$ cat config.mk
export PLATFORM = asap7
export DESIGN_NAME = pong_frame_parser
export DESIGN_NICKNAME = d
export VERILOG_FILES = /design/src/rtl/pong_frame_parser.sv
export SDC_FILE = /design/constraint.sdc
export NUM_CORES = 1
export LEC_CHECK = 0
export BUFFER_PORTS_ARGS = -buffer_cell BUFx3_ASAP7_75t_R
export CORE_MARGIN = 0.5
export CORE_UTILIZATION = 25
export CORNER = TC
export CTS_BUF_LIST = BUFx16f_ASAP7_75t_R
export DETAILED_ROUTE_END_ITERATION = 10
export GPL_TIMING_DRIVEN = 0
export SLEW_MARGIN = 20
export SYNTH_ARGS = -nofsm -noshare
export SYNTH_HDL_FRONTEND = slang
export SYNTH_SLANG_ARGS = --single-unit
$ cat constraint.sdc
# times in ps, capacitances in fF
create_clock -name clk -period 380 [get_ports clk]
set_input_delay 38 -clock clk [delete_from_list [all_inputs] [get_ports clk]]
set_output_delay 38 -clock clk [all_outputs]
set_load 0.5 [all_outputs]
$ cat src/rtl/pong_frame_parser.sv
// Receive-side parser for the 9-byte pong telemetry frame (AA, 7 payload bytes, 55).
// Validates each frame and commits the decoded game state atomically on a good footer.
//
// state  | meaning
// HUNT   | waiting for 0xAA header, in_frame=0
// FIELD  | collecting payload bytes idx 0..6 into shadow registers
// FOOTER | expecting 0x55 to commit the shadow registers
module pong_frame_parser #(
  parameter int TIMEOUT_CYCLES = 25_000
) (
  input  logic       clk,
  input  logic       rst,
  input  logic [7:0] rx_data,
  input  logic       rx_valid,
  input  logic       rx_error,
  output logic [3:0] score_left,
  output logic [3:0] score_right,
  output logic [3:0] pos_left,
  output logic [3:0] pos_right,
  output logic [5:0] ball_x,
  output logic [5:0] ball_y,
  output logic [3:0] ball_radius,
  output logic       frame_valid,
  output logic       frame_err,
  output logic       in_frame,
  output logic [7:0] err_count
);

  localparam int TW = $clog2(TIMEOUT_CYCLES + 1);
  localparam logic [TW-1:0] TMO_LOAD = TW'(TIMEOUT_CYCLES);

  typedef enum logic [1:0] {HUNT, FIELD, FOOTER} state_t;

  state_t        state, state_nx;
  logic [2:0]    idx, idx_nx;
  logic [TW-1:0] tmo_rem, tmo_rem_nx;
  logic          shadow_we;
  logic          commit;
  logic          err;
  logic          field_ok;

  logic [3:0] sh_sl, sh_sr, sh_pl, sh_pr, sh_br;
  logic [5:0] sh_bx, sh_by;

  // Ball coordinates (idx 4,5) are 6-bit; every other payload field is 4-bit.
  assign field_ok = (idx == 3'd4 || idx == 3'd5) ? (rx_data[7:6] == 2'b00)
                                                 : (rx_data[7:4] == 4'h0);

  always_comb begin
    state_nx   = state;
    idx_nx     = idx;
    tmo_rem_nx = tmo_rem;
    shadow_we  = 1'b0;
    commit     = 1'b0;
    err        = 1'b0;
    case (state)
      HUNT: begin
        if (rx_valid && !rx_error && rx_data == 8'hAA) begin
          state_nx   = FIELD;
          idx_nx     = 3'd0;
          tmo_rem_nx = TMO_LOAD;
        end
      end
      FIELD, FOOTER: begin
        if (rx_error) begin
          err      = 1'b1;
          state_nx = HUNT;
        end else if (rx_valid) begin
          tmo_rem_nx = TMO_LOAD;
          if (state == FIELD && field_ok) begin
            shadow_we = 1'b1;
            if (idx == 3'd6) state_nx = FOOTER;
            else             idx_nx   = idx + 3'd1;
          end else if (state == FOOTER && rx_data == 8'h55) begin
            commit   = 1'b1;
            state_nx = HUNT;
          end else begin
            err = 1'b1;
            // An offending 0xAA is taken as the header of the next frame.
            if (rx_data == 8'hAA) begin
              state_nx = FIELD;
              idx_nx   = 3'd0;
            end else begin
              state_nx = HUNT;
            end
          end
        end else if (tmo_rem == TW'(1)) begin
          err      = 1'b1;
          state_nx = HUNT;
        end else begin
          tmo_rem_nx = tmo_rem - TW'(1);
        end
      end
      default: state_nx = HUNT;
    endcase
  end

  always_ff @(posedge clk or negedge rst) begin
    if (!rst) begin
      state    <= HUNT;
      idx      <= 3'd0;
      tmo_rem  <= '0;
      in_frame <= 1'b0;
    end else begin
      state    <= state_nx;
      idx      <= idx_nx;
      tmo_rem  <= tmo_rem_nx;
      in_frame <= (state_nx != HUNT);
    end
  end

  always_ff @(posedge clk or negedge rst) begin
    if (!rst) begin
      sh_sl <= 4'h0;
      sh_sr <= 4'h0;
      sh_pl <= 4'h0;
      sh_pr <= 4'h0;
      sh_bx <= 6'h0;
      sh_by <= 6'h0;
      sh_br <= 4'h0;
    end else if (shadow_we) begin
      case (idx)
        3'd0:    sh_sl <= rx_data[3:0];
        3'd1:    sh_sr <= rx_data[3:0];
        3'd2:    sh_pl <= rx_data[3:0];
        3'd3:    sh_pr <= rx_data[3:0];
        3'd4:    sh_bx <= rx_data[5:0];
        3'd5:    sh_by <= rx_data[5:0];
        default: sh_br <= rx_data[3:0];
      endcase
    end
  end

  always_ff @(posedge clk or negedge rst) begin
    if (!rst) begin
      score_left  <= 4'h0;
      score_right <= 4'h0;
      pos_left    <= 4'h0;
      pos_right   <= 4'h0;
      ball_x      <= 6'h0;
      ball_y      <= 6'h0;
      ball_radius <= 4'h0;
      frame_valid <= 1'b0;
      frame_err   <= 1'b0;
      err_count   <= 8'h00;
    end else begin
      frame_valid <= commit;
      frame_err   <= err;
      if (commit) begin
        score_left  <= sh_sl;
        score_right <= sh_sr;
        pos_left    <= sh_pl;
        pos_right   <= sh_pr;
        ball_x      <= sh_bx;
        ball_y      <= sh_by;
        ball_radius <= sh_br;
      end
      if (err && err_count != 8'hFF) err_count <= err_count + 8'h01;
    end
  end

endmodule
$ cat asap7_excerpts/config.mk
# Some lines of asap7/config.mk
# A value set with ?= is a default, which the design's own settings replace.
export DONT_USE_CELLS          = *x1p*_ASAP7* *xp*_ASAP7*
export DONT_USE_CELLS          += SDF* ICG*
export MIN_ROUTING_LAYER       ?= M2
export MIN_CLK_ROUTING_LAYER   ?= M4
export MAX_ROUTING_LAYER       ?= M7
$ cat asap7_excerpts/tech.lef
# Some lines of asap7/lef/asap7_tech_1x_201209.lef
LAYER M2
  TYPE ROUTING ;
  DIRECTION HORIZONTAL ;
  WIDTH 0.018 ;
  PITCH 0.045 0.036 ;
END M2
LAYER M3
  TYPE ROUTING ;
  DIRECTION VERTICAL ;
  PITCH 0.036 ;
  WIDTH 0.018 ;
END M3
LAYER M4
  TYPE ROUTING ;
  DIRECTION HORIZONTAL ;
  PITCH 0.048 ;
  WIDTH 0.024 ;
END M4
LAYER M5
  TYPE ROUTING ;
  DIRECTION VERTICAL ;
  PITCH 0.048 ;
  WIDTH 0.024 ;
END M5
LAYER M6
  TYPE ROUTING ;
  DIRECTION HORIZONTAL ;
  PITCH 0.064 ;
  WIDTH 0.032 ;
END M6
LAYER M7
  TYPE ROUTING ;
  DIRECTION VERTICAL ;
  PITCH 0.064 ;
  WIDTH 0.032 ;
  TYPE ROUTING ;
  DIRECTION VERTICAL ;
END M7
# Some lines of asap7/lef/asap7sc7p5t_28_R_1x_220121a.lef
SITE asap7sc7p5t
  CLASS CORE ;
  SIZE 0.054 BY 0.270 ;
END asap7sc7p5t
$ cat asap7_excerpts/setRC.tcl
# Some lines of asap7/setRC.tcl
# kohm/um and fF/um, for estimates until the routed wires are extracted.
set_layer_rc -layer M2 -resistance 4.62311E-02 -capacitance 1.84542E-01
set_layer_rc -layer M3 -resistance 3.63251E-02 -capacitance 1.53955E-01
set_layer_rc -layer M4 -resistance 2.03083E-02 -capacitance 1.89434E-01
set_layer_rc -layer M5 -resistance 1.93005E-02 -capacitance 1.71593E-01
set_layer_rc -layer M6 -resistance 1.18619E-02 -capacitance 1.76146E-01
set_layer_rc -layer M7 -resistance 1.25311E-02 -capacitance 1.47030E-01
set_wire_rc -signal -resistance 3.23151E-02 -capacitance 1.73323E-01
set_wire_rc -clock -resistance 5.13971E-02 -capacitance 1.44549E-01
$ cat asap7_excerpts/cells.lib
/* Parts of the Liberty data used for synthesis and timing (excerpt, values as in the source).
   Cells: for some kinds of gate, the type with the most instances after synthesis (run 1). Some
   cells of the worst setup path after synthesis (run 1) are included. Delay tables are given for
   some arcs of that path. Of an arc's conditions, only those that set its delay on the path are
   kept. Further tables are examples, with their first few index points only. All files have the
   units and conditions of the first. Everything else is left out. */
/* asap7/lib/NLDM/asap7sc7p5t_INVBUF_RVT_TT_nldm_220122.lib.gz */
library (asap7sc7p5t_INVBUF_RVT_TT_nldm_211120) {
  delay_model : table_lookup;
  capacitive_load_unit (1,ff);
  leakage_power_unit : "1pW";
  time_unit : "1ps";
  voltage_unit : "1V";
  input_threshold_pct_fall : 50;
  input_threshold_pct_rise : 50;
  nom_temperature : 25;
  nom_voltage : 0.7;
  output_threshold_pct_fall : 50;
  output_threshold_pct_rise : 50;
  slew_lower_threshold_pct_fall : 10;
  slew_lower_threshold_pct_rise : 10;
  slew_upper_threshold_pct_fall : 90;
  slew_upper_threshold_pct_rise : 90;
  operating_conditions (PVT_0P7V_25C) {
    process : 1;
    temperature : 25;
    voltage : 0.7;
  }
  lu_table_template (delay_template_7x7_x1) {
    variable_1 : input_net_transition;
    variable_2 : total_output_net_capacitance;
  }
  cell (BUFx6f_ASAP7_75t_R) {
    area : 0.1458;
    pin (Y) {
      direction : output;
      function : "A";
      max_capacitance : 184.32;
      timing () {
        related_pin : "A";
        timing_sense : positive_unate;
        timing_type : combinational;
        cell_fall (delay_template_7x7_x1) {
          index_1 ("5, 10, 20, 40, 80, 160, 320");
          index_2 ("2.88, 5.76, 11.52, 23.04, 46.08, 92.16, 184.32");
          values ( \
            "15.8558, 18.1043, 21.8641, 28.5753, 41.4033, 66.7055, 117.228", \
            "17.6858, 19.9362, 23.7036, 30.4251, 43.2495, 68.5685, 119.083", \
            "21.2604, 23.4789, 27.2467, 33.9522, 46.7578, 72.028, 122.543", \
            "27.2737, 29.6023, 33.501, 40.2615, 53.0502, 78.4474, 128.971", \
            "35.5785, 38.1133, 42.1747, 49.1103, 61.9839, 87.2891, 137.748", \
            "46.8189, 49.6562, 54.0969, 61.3466, 74.2953, 99.6163, 150.213", \
            "62.2754, 65.5446, 70.569, 78.3292, 91.6669, 116.761, 167" \
          );
        }
      }
    }
    pin (A) {
      direction : input;
      capacitance : 1.20287;
    }
  }
}
/* asap7/lib/NLDM/asap7sc7p5t_OA_RVT_TT_nldm_211120.lib.gz */
library (asap7sc7p5t_OA_RVT_TT_nldm_211120) {
  lu_table_template (delay_template_7x7_x1) {
    variable_1 : input_net_transition;
    variable_2 : total_output_net_capacitance;
  }
  cell (OA211x2_ASAP7_75t_R) {
    area : 0.11664;
    pin (Y) {
      direction : output;
      function : "(A1 * B * C) + (A2 * B * C)";
      max_capacitance : 92.16;
      timing () {
        related_pin : "B";
        timing_sense : positive_unate;
        timing_type : combinational;
        when : "(A1 * A2 * C)";
        cell_fall (delay_template_7x7_x1) {
          index_1 ("5, 10, 20, 40, 80, 160, 320");
          index_2 ("1.44, 2.88, 5.76, 11.52, 23.04, 46.08, 92.16");
          values ( \
            "35.09, 39.0991, 45.5272, 56.2338, 75.6081, 113.393, 188.486", \
            "36.8354, 40.8781, 47.2683, 57.9714, 77.4708, 115.231, 190.341", \
            "40.1358, 44.159, 50.5925, 61.3056, 80.8182, 118.601, 193.693", \
            "47.7278, 51.6978, 58.1822, 68.9126, 88.4301, 126.244, 201.343", \
            "61.6576, 65.7377, 72.195, 82.9658, 102.491, 140.269, 215.308", \
            "82.877, 87.5061, 94.5731, 105.796, 125.486, 163.275, 238.28", \
            "113.474, 118.779, 126.622, 138.773, 158.961, 196.839, 271.905" \
          );
        }
      }
    }
    pin (A1) {
      direction : input;
      capacitance : 0.488092;
    }
    pin (A2) {
      direction : input;
      capacitance : 0.516908;
    }
    pin (B) {
      direction : input;
      capacitance : 0.393812;
    }
    pin (C) {
      direction : input;
      capacitance : 0.404454;
    }
  }
  cell (OA21x2_ASAP7_75t_R) {
    area : 0.10206;
    leakage_power () {
      value : 177.822;
    }
    pin (Y) {
      direction : output;
      function : "(A1 * B) + (A2 * B)";
      max_capacitance : 92.16;
    }
    pin (A1) {
      direction : input;
      capacitance : 0.554684;
    }
    pin (A2) {
      direction : input;
      capacitance : 0.584891;
    }
    pin (B) {
      direction : input;
      capacitance : 0.572654;
    }
  }
}
/* asap7/lib/NLDM/asap7sc7p5t_SEQ_RVT_TT_nldm_220123.lib */
library (asap7sc7p5t_SEQ_RVT_TT_nldm_220123) {
  power_lut_template (passive_power_template_7x1) {
    variable_1 : input_transition_time;
  }
  cell (DFFASRHQNx1_ASAP7_75t_R) {
    area : 0.37908;
    leakage_power () {
      value : 288.555;
    }
    pin (QN) {
      direction : output;
      function : "IQN";
      max_capacitance : 46.08;
    }
    pin (CLK) {
      direction : input;
      capacitance : 0.462899;
      internal_power () {
        when : "(!D * !RESETN * !SETN * !QN)";
        rise_power (passive_power_template_7x1) {
          index_1 ("5, 10");
          values ( \
            "0.267014, 0.264108" \
          );
        }
      }
    }
    pin (D) {
      direction : input;
      capacitance : 0.561679;
    }
    pin (RESETN) {
      direction : input;
      capacitance : 0.73979;
    }
    pin (SETN) {
      direction : input;
      capacitance : 1.07945;
    }
    ff (IQN,IQNN) {
      clear : "!SETN";
      clocked_on : "CLK";
      next_state : "!D";
      preset : "!RESETN";
    }
  }
}
/* asap7/lib/NLDM/asap7sc7p5t_SIMPLE_RVT_TT_nldm_211120.lib.gz */
library (asap7sc7p5t_SIMPLE_RVT_TT_nldm_211120) {
  lu_table_template (delay_template_7x7_x1) {
    variable_1 : input_net_transition;
    variable_2 : total_output_net_capacitance;
  }
  cell (AND2x4_ASAP7_75t_R) {
    area : 0.1458;
    pin (Y) {
      direction : output;
      function : "(A * B)";
      max_capacitance : 184.32;
      timing () {
        related_pin : "B";
        timing_sense : positive_unate;
        timing_type : combinational;
        cell_fall (delay_template_7x7_x1) {
          index_1 ("5, 10, 20, 40, 80, 160, 320");
          index_2 ("2.88, 5.76, 11.52, 23.04, 46.08, 92.16, 184.32");
          values ( \
            "18.3162, 21.3482, 26.6195, 36.3017, 55.1706, 92.8013, 167.824", \
            "19.9531, 23.0185, 28.2811, 37.9827, 56.8738, 94.4759, 169.524", \
            "23.5853, 26.6441, 31.7598, 41.4438, 60.4536, 98.0235, 173.079", \
            "29.9107, 33.0329, 38.357, 48.0821, 66.9339, 104.49, 179.53", \
            "38.7101, 42.114, 47.6299, 57.5061, 76.3985, 113.999, 188.973", \
            "51.1006, 54.7865, 60.7765, 70.838, 89.8479, 127.557, 202.445", \
            "68.4431, 72.7594, 79.2852, 89.8106, 108.917, 146.392, 221.453" \
          );
        }
      }
    }
    pin (A) {
      direction : input;
      capacitance : 1.02282;
    }
    pin (B) {
      direction : input;
      capacitance : 0.986417;
    }
  }
  cell (NAND2x1_ASAP7_75t_R) {
    area : 0.08748;
    leakage_power () {
      value : 91.2355;
    }
    pin (Y) {
      direction : output;
      function : "(!A) + (!B)";
      max_capacitance : 46.08;
    }
    pin (A) {
      direction : input;
      capacitance : 0.990183;
    }
    pin (B) {
      direction : input;
      capacitance : 0.990331;
    }
  }
}
== Cells and area after synthesis (run 1), for the excerpt's cell types ==
Instances and area
  DFFASRHQNx1: count 95, area of all instances 36.013 µm²
  NAND2x1: count 72, area of all instances 6.299 µm²
  OA21x2: count 68, area of all instances 6.940 µm²
  AND2x4: count 1, area of all instances 0.146 µm²
  BUFx6f: count 1, area of all instances 0.146 µm²
  OA211x2: count 1, area of all instances 0.117 µm²
  types not in the excerpt (31): count 206, area of all instances 17.817 µm²
  total: count 444, area of all instances 67.476 µm²

== Worst setup path after synthesis (run 1), arc by arc ==
OpenSTA, ideal clock, no wires.
Start of the path
  path type: register -> register
  launch clock arrival: 0.0 ps
Arcs
  DFFASRHQNx1: pins CLK to QN, edges rise to rise, slew at the input 0.0 ps, fanout 5, load 3.23 fF, arc delay 65.0 ps
  AND4x1: pins D to Y, edges rise to rise, slew at the input 42.2 ps, fanout 3, load 1.54 fF, arc delay 39.6 ps
  AND5x1: pins E to Y, edges rise to rise, slew at the input 22.2 ps, fanout 1, load 0.83 fF, arc delay 43.4 ps
  AOI221x1: pins B2 to Y, edges rise to fall, slew at the input 18.2 ps, fanout 8, load 5.18 fF, arc delay 41.9 ps
  AND2x4: pins B to Y, edges fall to fall, slew at the input 76.7 ps, fanout 10, load 8.77 fF, arc delay 44.2 ps
  OA211x2: pins B to Y, edges fall to fall, slew at the input 21.5 ps, fanout 1, load 1.20 fF, arc delay 40.0 ps
  BUFx6f: pins A to Y, edges fall to fall, slew at the input 14.8 ps, fanout 2, load 1.57 fF, arc delay 18.4 ps
  OR2x6: pins A to Y, edges fall to fall, slew at the input 6.5 ps, fanout 1, load 0.56 fF, arc delay 23.3 ps
At the end point
  data arrival time: 315.8 ps
  required time: 371.6 ps
  slack: 55.8 ps

==> impl_metrics.yaml, run 1 <==
logic_synthesis:
  ys.flop_type: "DFFASRHQNx1"
  synth_xor_area_share_pct: 2.377
  postSynthAreaPerCell_um2: 0.1520
  ys_types: 37
  async_reset_ff_share_pct: 100.0
  synth_top_cell_by_area: "DFFASRHQNx1"
  synth_top_cell_area_share_pct: 53.37
  ys_warn_count: 1
  synth_adder_area_share_pct: 0
  synth-compound-area-share_pct: 17.50
  ys_ff_latch: 95
  synth-simple-area-share_pct: 20.05
  synth_cells: 444
  syn-cell-area_um2: 67.48
  ys_seq_area_share_pct: 53.37
  synth_comb_area_leader: "simple AND/OR/NAND/NOR gates"
  synth_area_leaders: "DFFASRHQNx1 53%, OA21x2 10%, NAND2x1 9.3%"
final_layout:
  syn2layout_area_growth_pct: 24.55
  stdcell_area_um2: 84.04
  diodes: 0
  drive_above_1_share_pct: 30.87
  utilization_pct: 31.71
  final_nets: 616
placed_design:
  portBuffers: 52
  dp.final_hpwl_um: 882.3
  gp_congestion: 0.5320
  dpl_cell_area_um2: 79.65
clocking:
  clk_pin_slew_worst_paths_ps: 13
  numCtsBuffers: 9
  clk_latency_ps: 49
  cts_sinks: 95
  clk_path_buf_depth: 2
  cts_root_buffer: "BUFx16f"
  cts-htree-levels: 3
  cts_tree: "built"
outcome:
  status: "finished, final reports clean"
worst_setup_path:
  path_max_fanout: 10
  crit_required_ps: 421
  cp_data_arrival_time_ps: 395
  cp-startpoint: "tmo_rem[10]$_DFFE_PN0P_"
  critPathCaptureType: "register"
  crit_type: "register to register"
  worstSetupStartpointType: "register"
  r2r-start: "tmo_rem[10]$_DFFE_PN0P_"
sta:
  hold_viol: 0
  rsz0062_at_grt: "false"
  fin_skew_ps: 4.085
  slew_viol_final: 0
  relSlewSlack_pct: 69.42
  tightest_slew_ps: 97.87
  fin_tns_setup_ps: 0
  clock.fmax_mhz: 2823
  min_period_ps: 354.2
  setup_viol: 0
  holdWs_ps: 15.71
  finalCritPeriodShare_pct: 93.20
power_and_ir_drop:
  peakVddDrop_v: 0.003370
  p_per_area_nw_per_um2: 6659
  p_leak_nw: 69.71
floorplanning:
  start_util_pct: 25.46
  pin_count: 55
  rows: 60
  core_area_um2: 265.1
  die_y_um: 17.43
  die_w_um: 17.43
  die_area_um2: 303.7
routing:
  drcViolationCount: 0
  detail_route.first_pass.iterations: 4
  drtAntennaViolNets: 0
  wire_per_inst_um: 1.764
  drt_iter0_drc: 138
  vias: 4510
  vias_per_cell: 6.187
  drt-total-wl_um: 1286
grt:
  grt_max_degree: 96
  grt_pass1_wl_um: 2020
  overflow: 0
  gr-usage-all-layers_pct: 5.304
  first_global_vias: 3988
run:
  maxCapViolations: 0
worst_hold_path:
  min_path_type: "input pin to asynchronous set/reset pin"
==> path summary, 6_finish.rpt <==
check,end,slack (ps),cells after the start
max,in_frame$_DFF_PN0_,26,7
max in group asynchronous,err_count[6]$_DFFE_PN0P_,240,4
max reg2reg,in_frame$_DFF_PN0_,26,7
min,pos_left[1]$_DFFE_PN0P_,16,2
min in group clk,sh_by[5]$_DFFE_PN0P_,16,2
min reg2reg,sh_pr[0]$_DFFE_PN0P_,61,1
==> logic make-up after synthesis <==
group,count (synthesis)
buffers and inverters,85
AND/OR/NAND/NOR,142
XOR/XNOR,10
other,1
flip-flops,95
AO/OA/AOI/OAI,111
==> where the power goes <==
group	leakage, nW	switching (W)	internal [W]	total [W]
registers	16.6	0.00000586	0.000218	0.000224
logic	47.9	0.0000250	0.0000158	0.0000409
clock network	5.26	0.000124	0.000171	0.000295
total	69.7	0.000155	0.000405	0.000560
==> placed cells by master (no fill, tap or decap), types with 2 or more instances in the layout <==
master / Yosys / layout
AOI211x1: 2 / 2
OR3x1: 8 / 8
AND4x2: 3 / 3
BUFx3: 0 / 51
OR4x1: 4 / 4
NAND2x1: 72 / 72
INVx4: 0 / 2
OA21x2: 68 / 68
XOR2x2: 3 / 3
XNOR2x2: 7 / 7
BUFx4f: 2 / 2
INVx1: 64 / 65
TIEHIx1: 1 / 95
AND5x1: 4 / 4
AND4x1: 13 / 13
AO21x1: 20 / 20
AO221x1: 3 / 3
AO22x1: 2 / 2
AND2x2: 8 / 8
OR2x2: 2 / 2
AOI21x1: 8 / 8
NOR2x1: 7 / 7
DFFASRHQNx1: 95 / 95
BUFx16f: 0 / 11
BUFx2: 17 / 18
OR5x1: 5 / 5
INVx2: 1 / 2
AND3x1: 10 / 10
OAI21x1: 4 / 4
==> cells in the mapped netlist (5+ instances only) <==
cell and instances:
AND2x2 8, AND3x1 10, AND4x1 13, AO21x1 20, AOI21x1 8, BUFx2 17, DFFASRHQNx1 95, INVx1 64
NAND2x1 72, NOR2x1 7, OA21x2 68, OR3x1 8, OR5x1 5, XNOR2x2 7
==> layout make-up <==
cell class | instances | area [um^2]
inverter | 65 | 2.858
sequential | 95 | 36.01
multi-input combinational | 263 | 26.94
buffer | 20 | 1.618
timing repair buffer | 55 | 5.278
clock buffer | 9 | 2.887
tap | 120 | 3.499
tie | 95 | 4.155
fill | 1233 | 181.0
clock inverter | 7 | 0.7873
==> state kept, by name (all words and copies together) (netlist names) <==
name / flops
ball_y: 6
sh_by: 6
sh_pl: 4
tmo_rem: 15
sh_sl: 4
score_left: 4
state: 2
idx: 3
score_right: 4
sh_br: 4
ball_x: 6
pos_right: 4
pos_left: 4
frame_valid: 1
sh_pr: 4
ball_radius: 4
sh_sr: 4
sh_bx: 6
frame_err: 1
in_frame: 1
err_count: 8
==> critical path: stages (launching register included) <==
cell and delay (ps):
DFFASRHQNx1 71, AND4x1 42, AND5x1 46, AOI221x1 51
AND2x4 49, OA211x2 42, BUFx6f 18, OR2x6 24
==> what timing repair did <==
action	in CTS	in global routing
hold endpoints to repair	0	1
setup buffers	0	0
resized for setup	0	0
hold buffers	0	1
==> stage by stage <==
step           setup WS, ps  total power (W)  cells
5_1_grt               15.20        0.0005782    729
6_report              25.83        0.0005597    729
2_1_floorplan         55.80        0.0002509    538
4_1_cts               29.35        0.0005630    726
3_5_place_dp          32.78        0.0002670    710
3_3_place_gp          31.55        0.0002669    710
==> routing by layer <==
metal  GRT usage [%]  up-vias  wire [um]
M5             3.006        0         75
M4             1.216       59         72
M3             9.608      180        617
M1                 -     1692          -
M2             12.49     2579        520
M6                 0        0          0
M7                 0        -          0
Note: power is estimated with default switching activity, not from simulation.
==> run 2: changes to the inputs <==
--- a/config.mk
+++ b/config.mk
@@ -5,13 +5,16 @@
 export SDC_FILE = /design/constraint.sdc
 export NUM_CORES = 1
 export LEC_CHECK = 0
-export BUFFER_PORTS_ARGS = -buffer_cell BUFx3_ASAP7_75t_R
+export CELL_PAD_IN_SITES_DETAIL_PLACEMENT = 2
+export CELL_PAD_IN_SITES_GLOBAL_PLACEMENT = 2
 export CORE_MARGIN = 0.5
 export CORE_UTILIZATION = 25
 export CORNER = TC
 export CTS_BUF_LIST = BUFx16f_ASAP7_75t_R
 export DETAILED_ROUTE_END_ITERATION = 10
+export DONT_BUFFER_PORTS = 1
 export GPL_TIMING_DRIVEN = 0
+export PLACE_DENSITY_LB_ADDON = 0.1
 export SLEW_MARGIN = 20
 export SYNTH_ARGS = -nofsm -noshare
 export SYNTH_HDL_FRONTEND = slang
==> constraint.sdc (replaced) <==
# times in ps, capacitances in fF
create_clock -name clk -period 380 [get_ports clk]
set_input_delay 0 -clock clk [delete_from_list [all_inputs] [get_ports clk]]
set_output_delay 0 -clock clk [all_outputs]
set_load 0.5 [all_outputs]
==> impl_metrics.yaml, run 2 (synthesis gave the netlist of run 1 again) <==
power_and_ir_drop:
  seqPwrFrac_pct: 39.6
  clockPowerShare_pct: 54.1
  finalPower_w: 0.0005657
  sw_frac_of_total_pct: 28.81
  p_per_area_nw_per_um2: 6967
  power_frac_comb_pct: 6.4
  p_leak_nw: 62.41
  peakVddDrop_v: 0.002907
  intPower_w: 0.0004026
  p_sw_w: 0.0001630
sta:
  fin_skew_ps: 4.288
  fin_ws_ps: 14.17
  setup_viol: 0
  finalCritPeriodShare_pct: 96.27
  tightest_slew_ps: 161.3
  slew_viol_final: 0
  fin_tns_setup_ps: 0
  rsz0062_at_grt: "false"
  hold_viol: 1
  relSlewSlack_pct: 49.59
  min_period_ps: 365.8
  clock.fmax_mhz: 2734
  holdWs_ps: -0.8900
worst_setup_path:
  path_cells: "INVx1 > AO22x1 > NAND2x1 > OR5x1 > BUFx2 > NAND2x1 > OA21x2 > BUFx2"
  rrSetupSlack_ps: 14
  slowest_stage: "DFFASRHQNx1"
  max_stage_delay_ps: 72
  crit_type: "register to register"
  critPathCaptureType: "register"
  cp_data_arrival_time_ps: 396
  crit_required_ps: 410
  worstSetupStartpointType: "register"
  path_max_fanout: 10
final_layout:
  layout_common_cells: "95 x DFFASRHQNx1, 95 x TIEHIx1, 72 x NAND2x1"
  largest_registers: "tmo_rem: 15 flops, err_count: 8 flops"
  regMostFlops: "tmo_rem"
  drive_above_1_share_pct: 27.16
  final_nets: 585
  stdcell_area_um2: 81.20
  syn2layout_area_growth_pct: 20.33
  diodes: 0
  largest_reg_flops: 15
floorplanning:
  core_area_um2: 265.1
  die_area_um2: 303.7
  start_util_pct: 25.46
  die_w_um: 17.43
  rows: 60
  pin_count: 55
  die_y_um: 17.43
worst_hold_path:
  min_path_type: "input pin to asynchronous set/reset pin"
clocking:
  cts_tree: "built"
  numCtsBuffers: 9
  cts_root_buffer: "BUFx16f"
  clk_path_buf_depth: 2
  clk_pin_slew_worst_paths_ps: 15
  clk_latency_ps: 49
  cts-htree-levels: 3
  cts_sinks: 95
routing:
  routedLengthm2_um: 680
  detail_route.first_pass.iterations: 2
  wl_m4_um: 76
  drt_iter0_drc: 70
  vias_per_cell: 6.351
  m3_length_um: 733
  vias: 4433
  drt-total-wl_um: 1521
  wire_per_inst_um: 2.179
  drcViolationCount: 0
  drtAntennaViolNets: 0
placed_design:
  dp_slack_ps: 24.25
  dpl_cell_area_um2: 75.09
  dp.final_hpwl_um: 992.3
  portBuffers: 0
  gp_congestion: 0.5235
grt:
  busiest_layer: "M2"
  m3_usage_pct: 12.30
  m4_usage_pct: 1.863
  use_m2_pct: 15.06
  grt_max_degree: 96
  grt_pass1_wl_um: 2355
  overflow: 0
  first_global_vias: 4387
  gr-usage-all-layers_pct: 6.266
outcome:
  status: "finished with violations"
  violations: "negative hold slack"
run:
  maxCapViolations: 0
run 2: timing repair:
item / 4_1_cts / 5_1_grt
setup endpoints to repair: 0 / 2
hold buffers: 22 / 0
endpoints found under the hold margin: 129 / 0
setup buffers: 0 / 2
run 2: per-layer routing:
metal	part of all wire, %	vias to the layer above
M1	-	1630
M2	45	2640
M3	48	122
M4	5.0	41
M5	2.0	0
M6	0	0
M7	0	-
run 2: final cells by class:
cell class / count / area [um^2]
Fill cell: 1419 / 183.9
Tie cell: 95 / 4.155
Tap cell: 120 / 3.499
Clock inverter: 7 / 1.239
Multi-Input combinational cell: 263 / 26.94
Timing Repair Buffer: 24 / 1.983
Sequential cell: 95 / 36.01
Inverter: 65 / 2.858
Buffer: 20 / 1.618
Clock buffer: 9 / 2.887
run 2: metrics by stage:
step	instances	utilization, %
after floorplan	538	-
after global placement	658	28.33
after detailed placement	658	28.33
after CTS	696	30.57
after global routing	698	30.63
final	698	30.63
run 2: worst paths after layout:
path,from,endpoint,depth (start not counted)
max in group asynchronous,rst,sh_bx[4]$_DFFE_PN0P_,3
hold reg to reg,err_count[7]$_DFFE_PN0P_,err_count[7]$_DFFE_PN0P_,1
setup / recovery,idx[2]$_DFFE_PN0P_,sh_by[4]$_DFFE_PN0P_,8
setup reg to reg,idx[2]$_DFFE_PN0P_,sh_by[4]$_DFFE_PN0P_,8
min in group clk,rx_error,err_count[7]$_DFFE_PN0P_,4
hold / removal,rst,sh_pl[2]$_DFFE_PN0P_,3
run 2: power groups by stage:
stage / clock, W / combinational, W / sequential [W]
global route: 0.000323 / 0.0000391 / 0.000224
CTS: 0.000314 / 0.0000365 / 0.000224
global placement: 0 / 0.0000256 / 0.000228
floorplan: 0 / 0.0000234 / 0.000228
finish: 0.000306 / 0.0000360 / 0.000224
detailed placement: 0 / 0.0000258 / 0.000228
run 2: worst max-delay path, delay by kind of cell (launching register included):
kind                   cells  cell delay [ps]
AO/OA/AOI/OAI              2               69
AND/OR/NAND/NOR            3              112
buffers and inverters      3               90
flip-flops                 1               72
==> run 3: changes to the inputs <==
--- a/config.mk
+++ b/config.mk
@@ -15,6 +15,7 @@
 export DONT_BUFFER_PORTS = 1
 export GPL_TIMING_DRIVEN = 0
 export PLACE_DENSITY_LB_ADDON = 0.1
+export SETUP_SLACK_MARGIN = 30.0
 export SLEW_MARGIN = 20
 export SYNTH_ARGS = -nofsm -noshare
 export SYNTH_HDL_FRONTEND = slang
==> impl_metrics.yaml, run 3 (synthesis gave the netlist of run 1 again) <==
worst_setup_path:
  critPathTopFamily: "simple AND/OR/NAND/NOR gates"
  path_max_fanout: 10
  critPathCaptureType: "register"
  crit_type: "register to register"
  worstSetupStartpointType: "register"
  path_cells: "AND4x1 > AND5x2 > AOI211x1 > AO21x1 > BUFx2 > OR5x1 > XNOR2x2"
  crit_required_ps: 410
  max_stage_delay_ps: 68
  slowest_stage: "DFFASRHQNx1"
  cp_data_arrival_time_ps: 363
  worst-path-buf-inv: 1
clocking:
  numCtsBuffers: 9
  cts-htree-levels: 3
  clk_path_buf_depth: 2
  clk_pin_slew_worst_paths_ps: 15
  clk_latency_ps: 49
  cts_tree: "built"
  cts_root_buffer: "BUFx16f"
  cts_sinks: 95
floorplanning:
  core_area_um2: 265.1
  pin_count: 55
  start_util_pct: 25.46
  die_y_um: 17.43
  rows: 60
  die_area_um2: 303.7
  die_w_um: 17.43
sta:
  rsz0062_at_grt: "false"
  clock.fmax_mhz: 2997
  fin_ws_ps: 46.35
  fin_skew_ps: 4.186
  holdWs_ps: -0.5698
  min_period_ps: 333.7
  slew_viol_final: 0
  relSlewSlack_pct: 52.09
  hold_viol: 3
  setup_viol: 0
  finalCritPeriodShare_pct: 87.80
  fin_tns_setup_ps: 0
  tightest_slew_ps: 153.3
routing:
  drtAntennaViolNets: 0
  vias_per_cell: 6.360
  detail_route.first_pass.iterations: 2
  drcViolationCount: 0
  drt_iter0_drc: 59
  wire_per_inst_um: 2.174
  vias: 4452
  drt-total-wl_um: 1522
final_layout:
  utilization_pct: 30.71
  regMostFlops: "tmo_rem"
  num-fill-cells: 1415
  final_nets: 587
  syn2layout_area_growth_pct: 20.64
  largest_registers: "tmo_rem: 15 flops, err_count: 8 flops"
  layout_common_cells: "95 x DFFASRHQNx1, 95 x TIEHIx1, 72 x NAND2x1"
  diodes: 0
  drive_above_1_share_pct: 27.41
  stdcell_area_um2: 81.40
  largest_reg_flops: 15
grt:
  grt_max_degree: 96
  first_global_vias: 4395
  grt_pass1_wl_um: 2360
  overflow: 0
  gr-usage-all-layers_pct: 6.272
outcome:
  status: "finished with violations"
  violations: "negative hold slack"
placed_design:
  dp.final_hpwl_um: 992.3
  portBuffers: 0
  gp_congestion: 0.5235
  dpl_cell_area_um2: 75.09
  dp_slack_ps: 24.25
power_and_ir_drop:
  peakVddDrop_v: 0.002903
  p_leak_nw: 62.74
  p_per_area_nw_per_um2: 6972
run:
  maxCapViolations: 0
worst_hold_path:
  min_path_type: "input pin to asynchronous set/reset pin"
run 3: tightest hold or removal path: cells and delay by family:
kind                   cells  cell delay [ps]
buffers and inverters      3               84
run 3: report_power, final:
group	leakage (nW)	internal, W	switching [W]	total, W
Combinational	40.8	0.0000129	0.0000245	0.0000375
Clock	5.38	0.000173	0.000133	0.000306
Sequential	16.6	0.000218	0.00000584	0.000224
run 3: final cells by class:
class                      instances  area, um^2  area share [%]
buffer                            20       1.618           1.988
tap                              120       3.499           4.299
sequential                        95       36.01           44.24
timing repair buffer              26       2.187           2.687
multi-input combinational        263       26.94           33.10
tie                               95       4.155           5.105
inverter                          65       2.858           3.511
clock inverter                     7       1.239           1.522
clock buffer                       9       2.887           3.546
run 3: metal layers:
layer / track usage, % / wire [um] / vias up
M2: 15.06 / 682 / 2650
M1: - / - / 1634
M5: 1.496 / 31 / 0
M6: 0 / 0 / 0
M4: 1.863 / 76 / 41
M7: 0 / 0 / -
M3: 12.33 / 732 / 127
run 3: worst paths after layout:
check	start	end	slack [ps]	cells after the start
hold / removal	rst	sh_sl[0]$_DFFE_PN0P_	-0.6	3
max in group asynchronous	rst	ball_y[4]$_DFFE_PN0P_	328	3
hold reg to reg	err_count[7]$_DFFE_PN0P_	err_count[7]$_DFFE_PN0P_	61	1
setup / recovery	tmo_rem[3]$_DFFE_PN0P_	err_count[3]$_DFFE_PN0P_	46	7
min in group clk	rx_error	tmo_rem[13]$_DFFE_PN0P_	4	4
setup reg to reg	tmo_rem[3]$_DFFE_PN0P_	err_count[3]$_DFFE_PN0P_	46	7
run 3: metrics by stage:
stage,instances,power (W)
after detailed placement,658,0.0002541
after global placement,658,0.0002539
after floorplan,538,0.0002509
after CTS,698,0.0005744
after global routing,700,0.0005873
final,700,0.0005676
run 3: what timing repair did:
item / CTS / global route
endpoints found under the setup margin: 9 / 1
hold endpoints to repair: 129 / 0
setup buffers: 4 / 2
hold buffers: 20 / 0
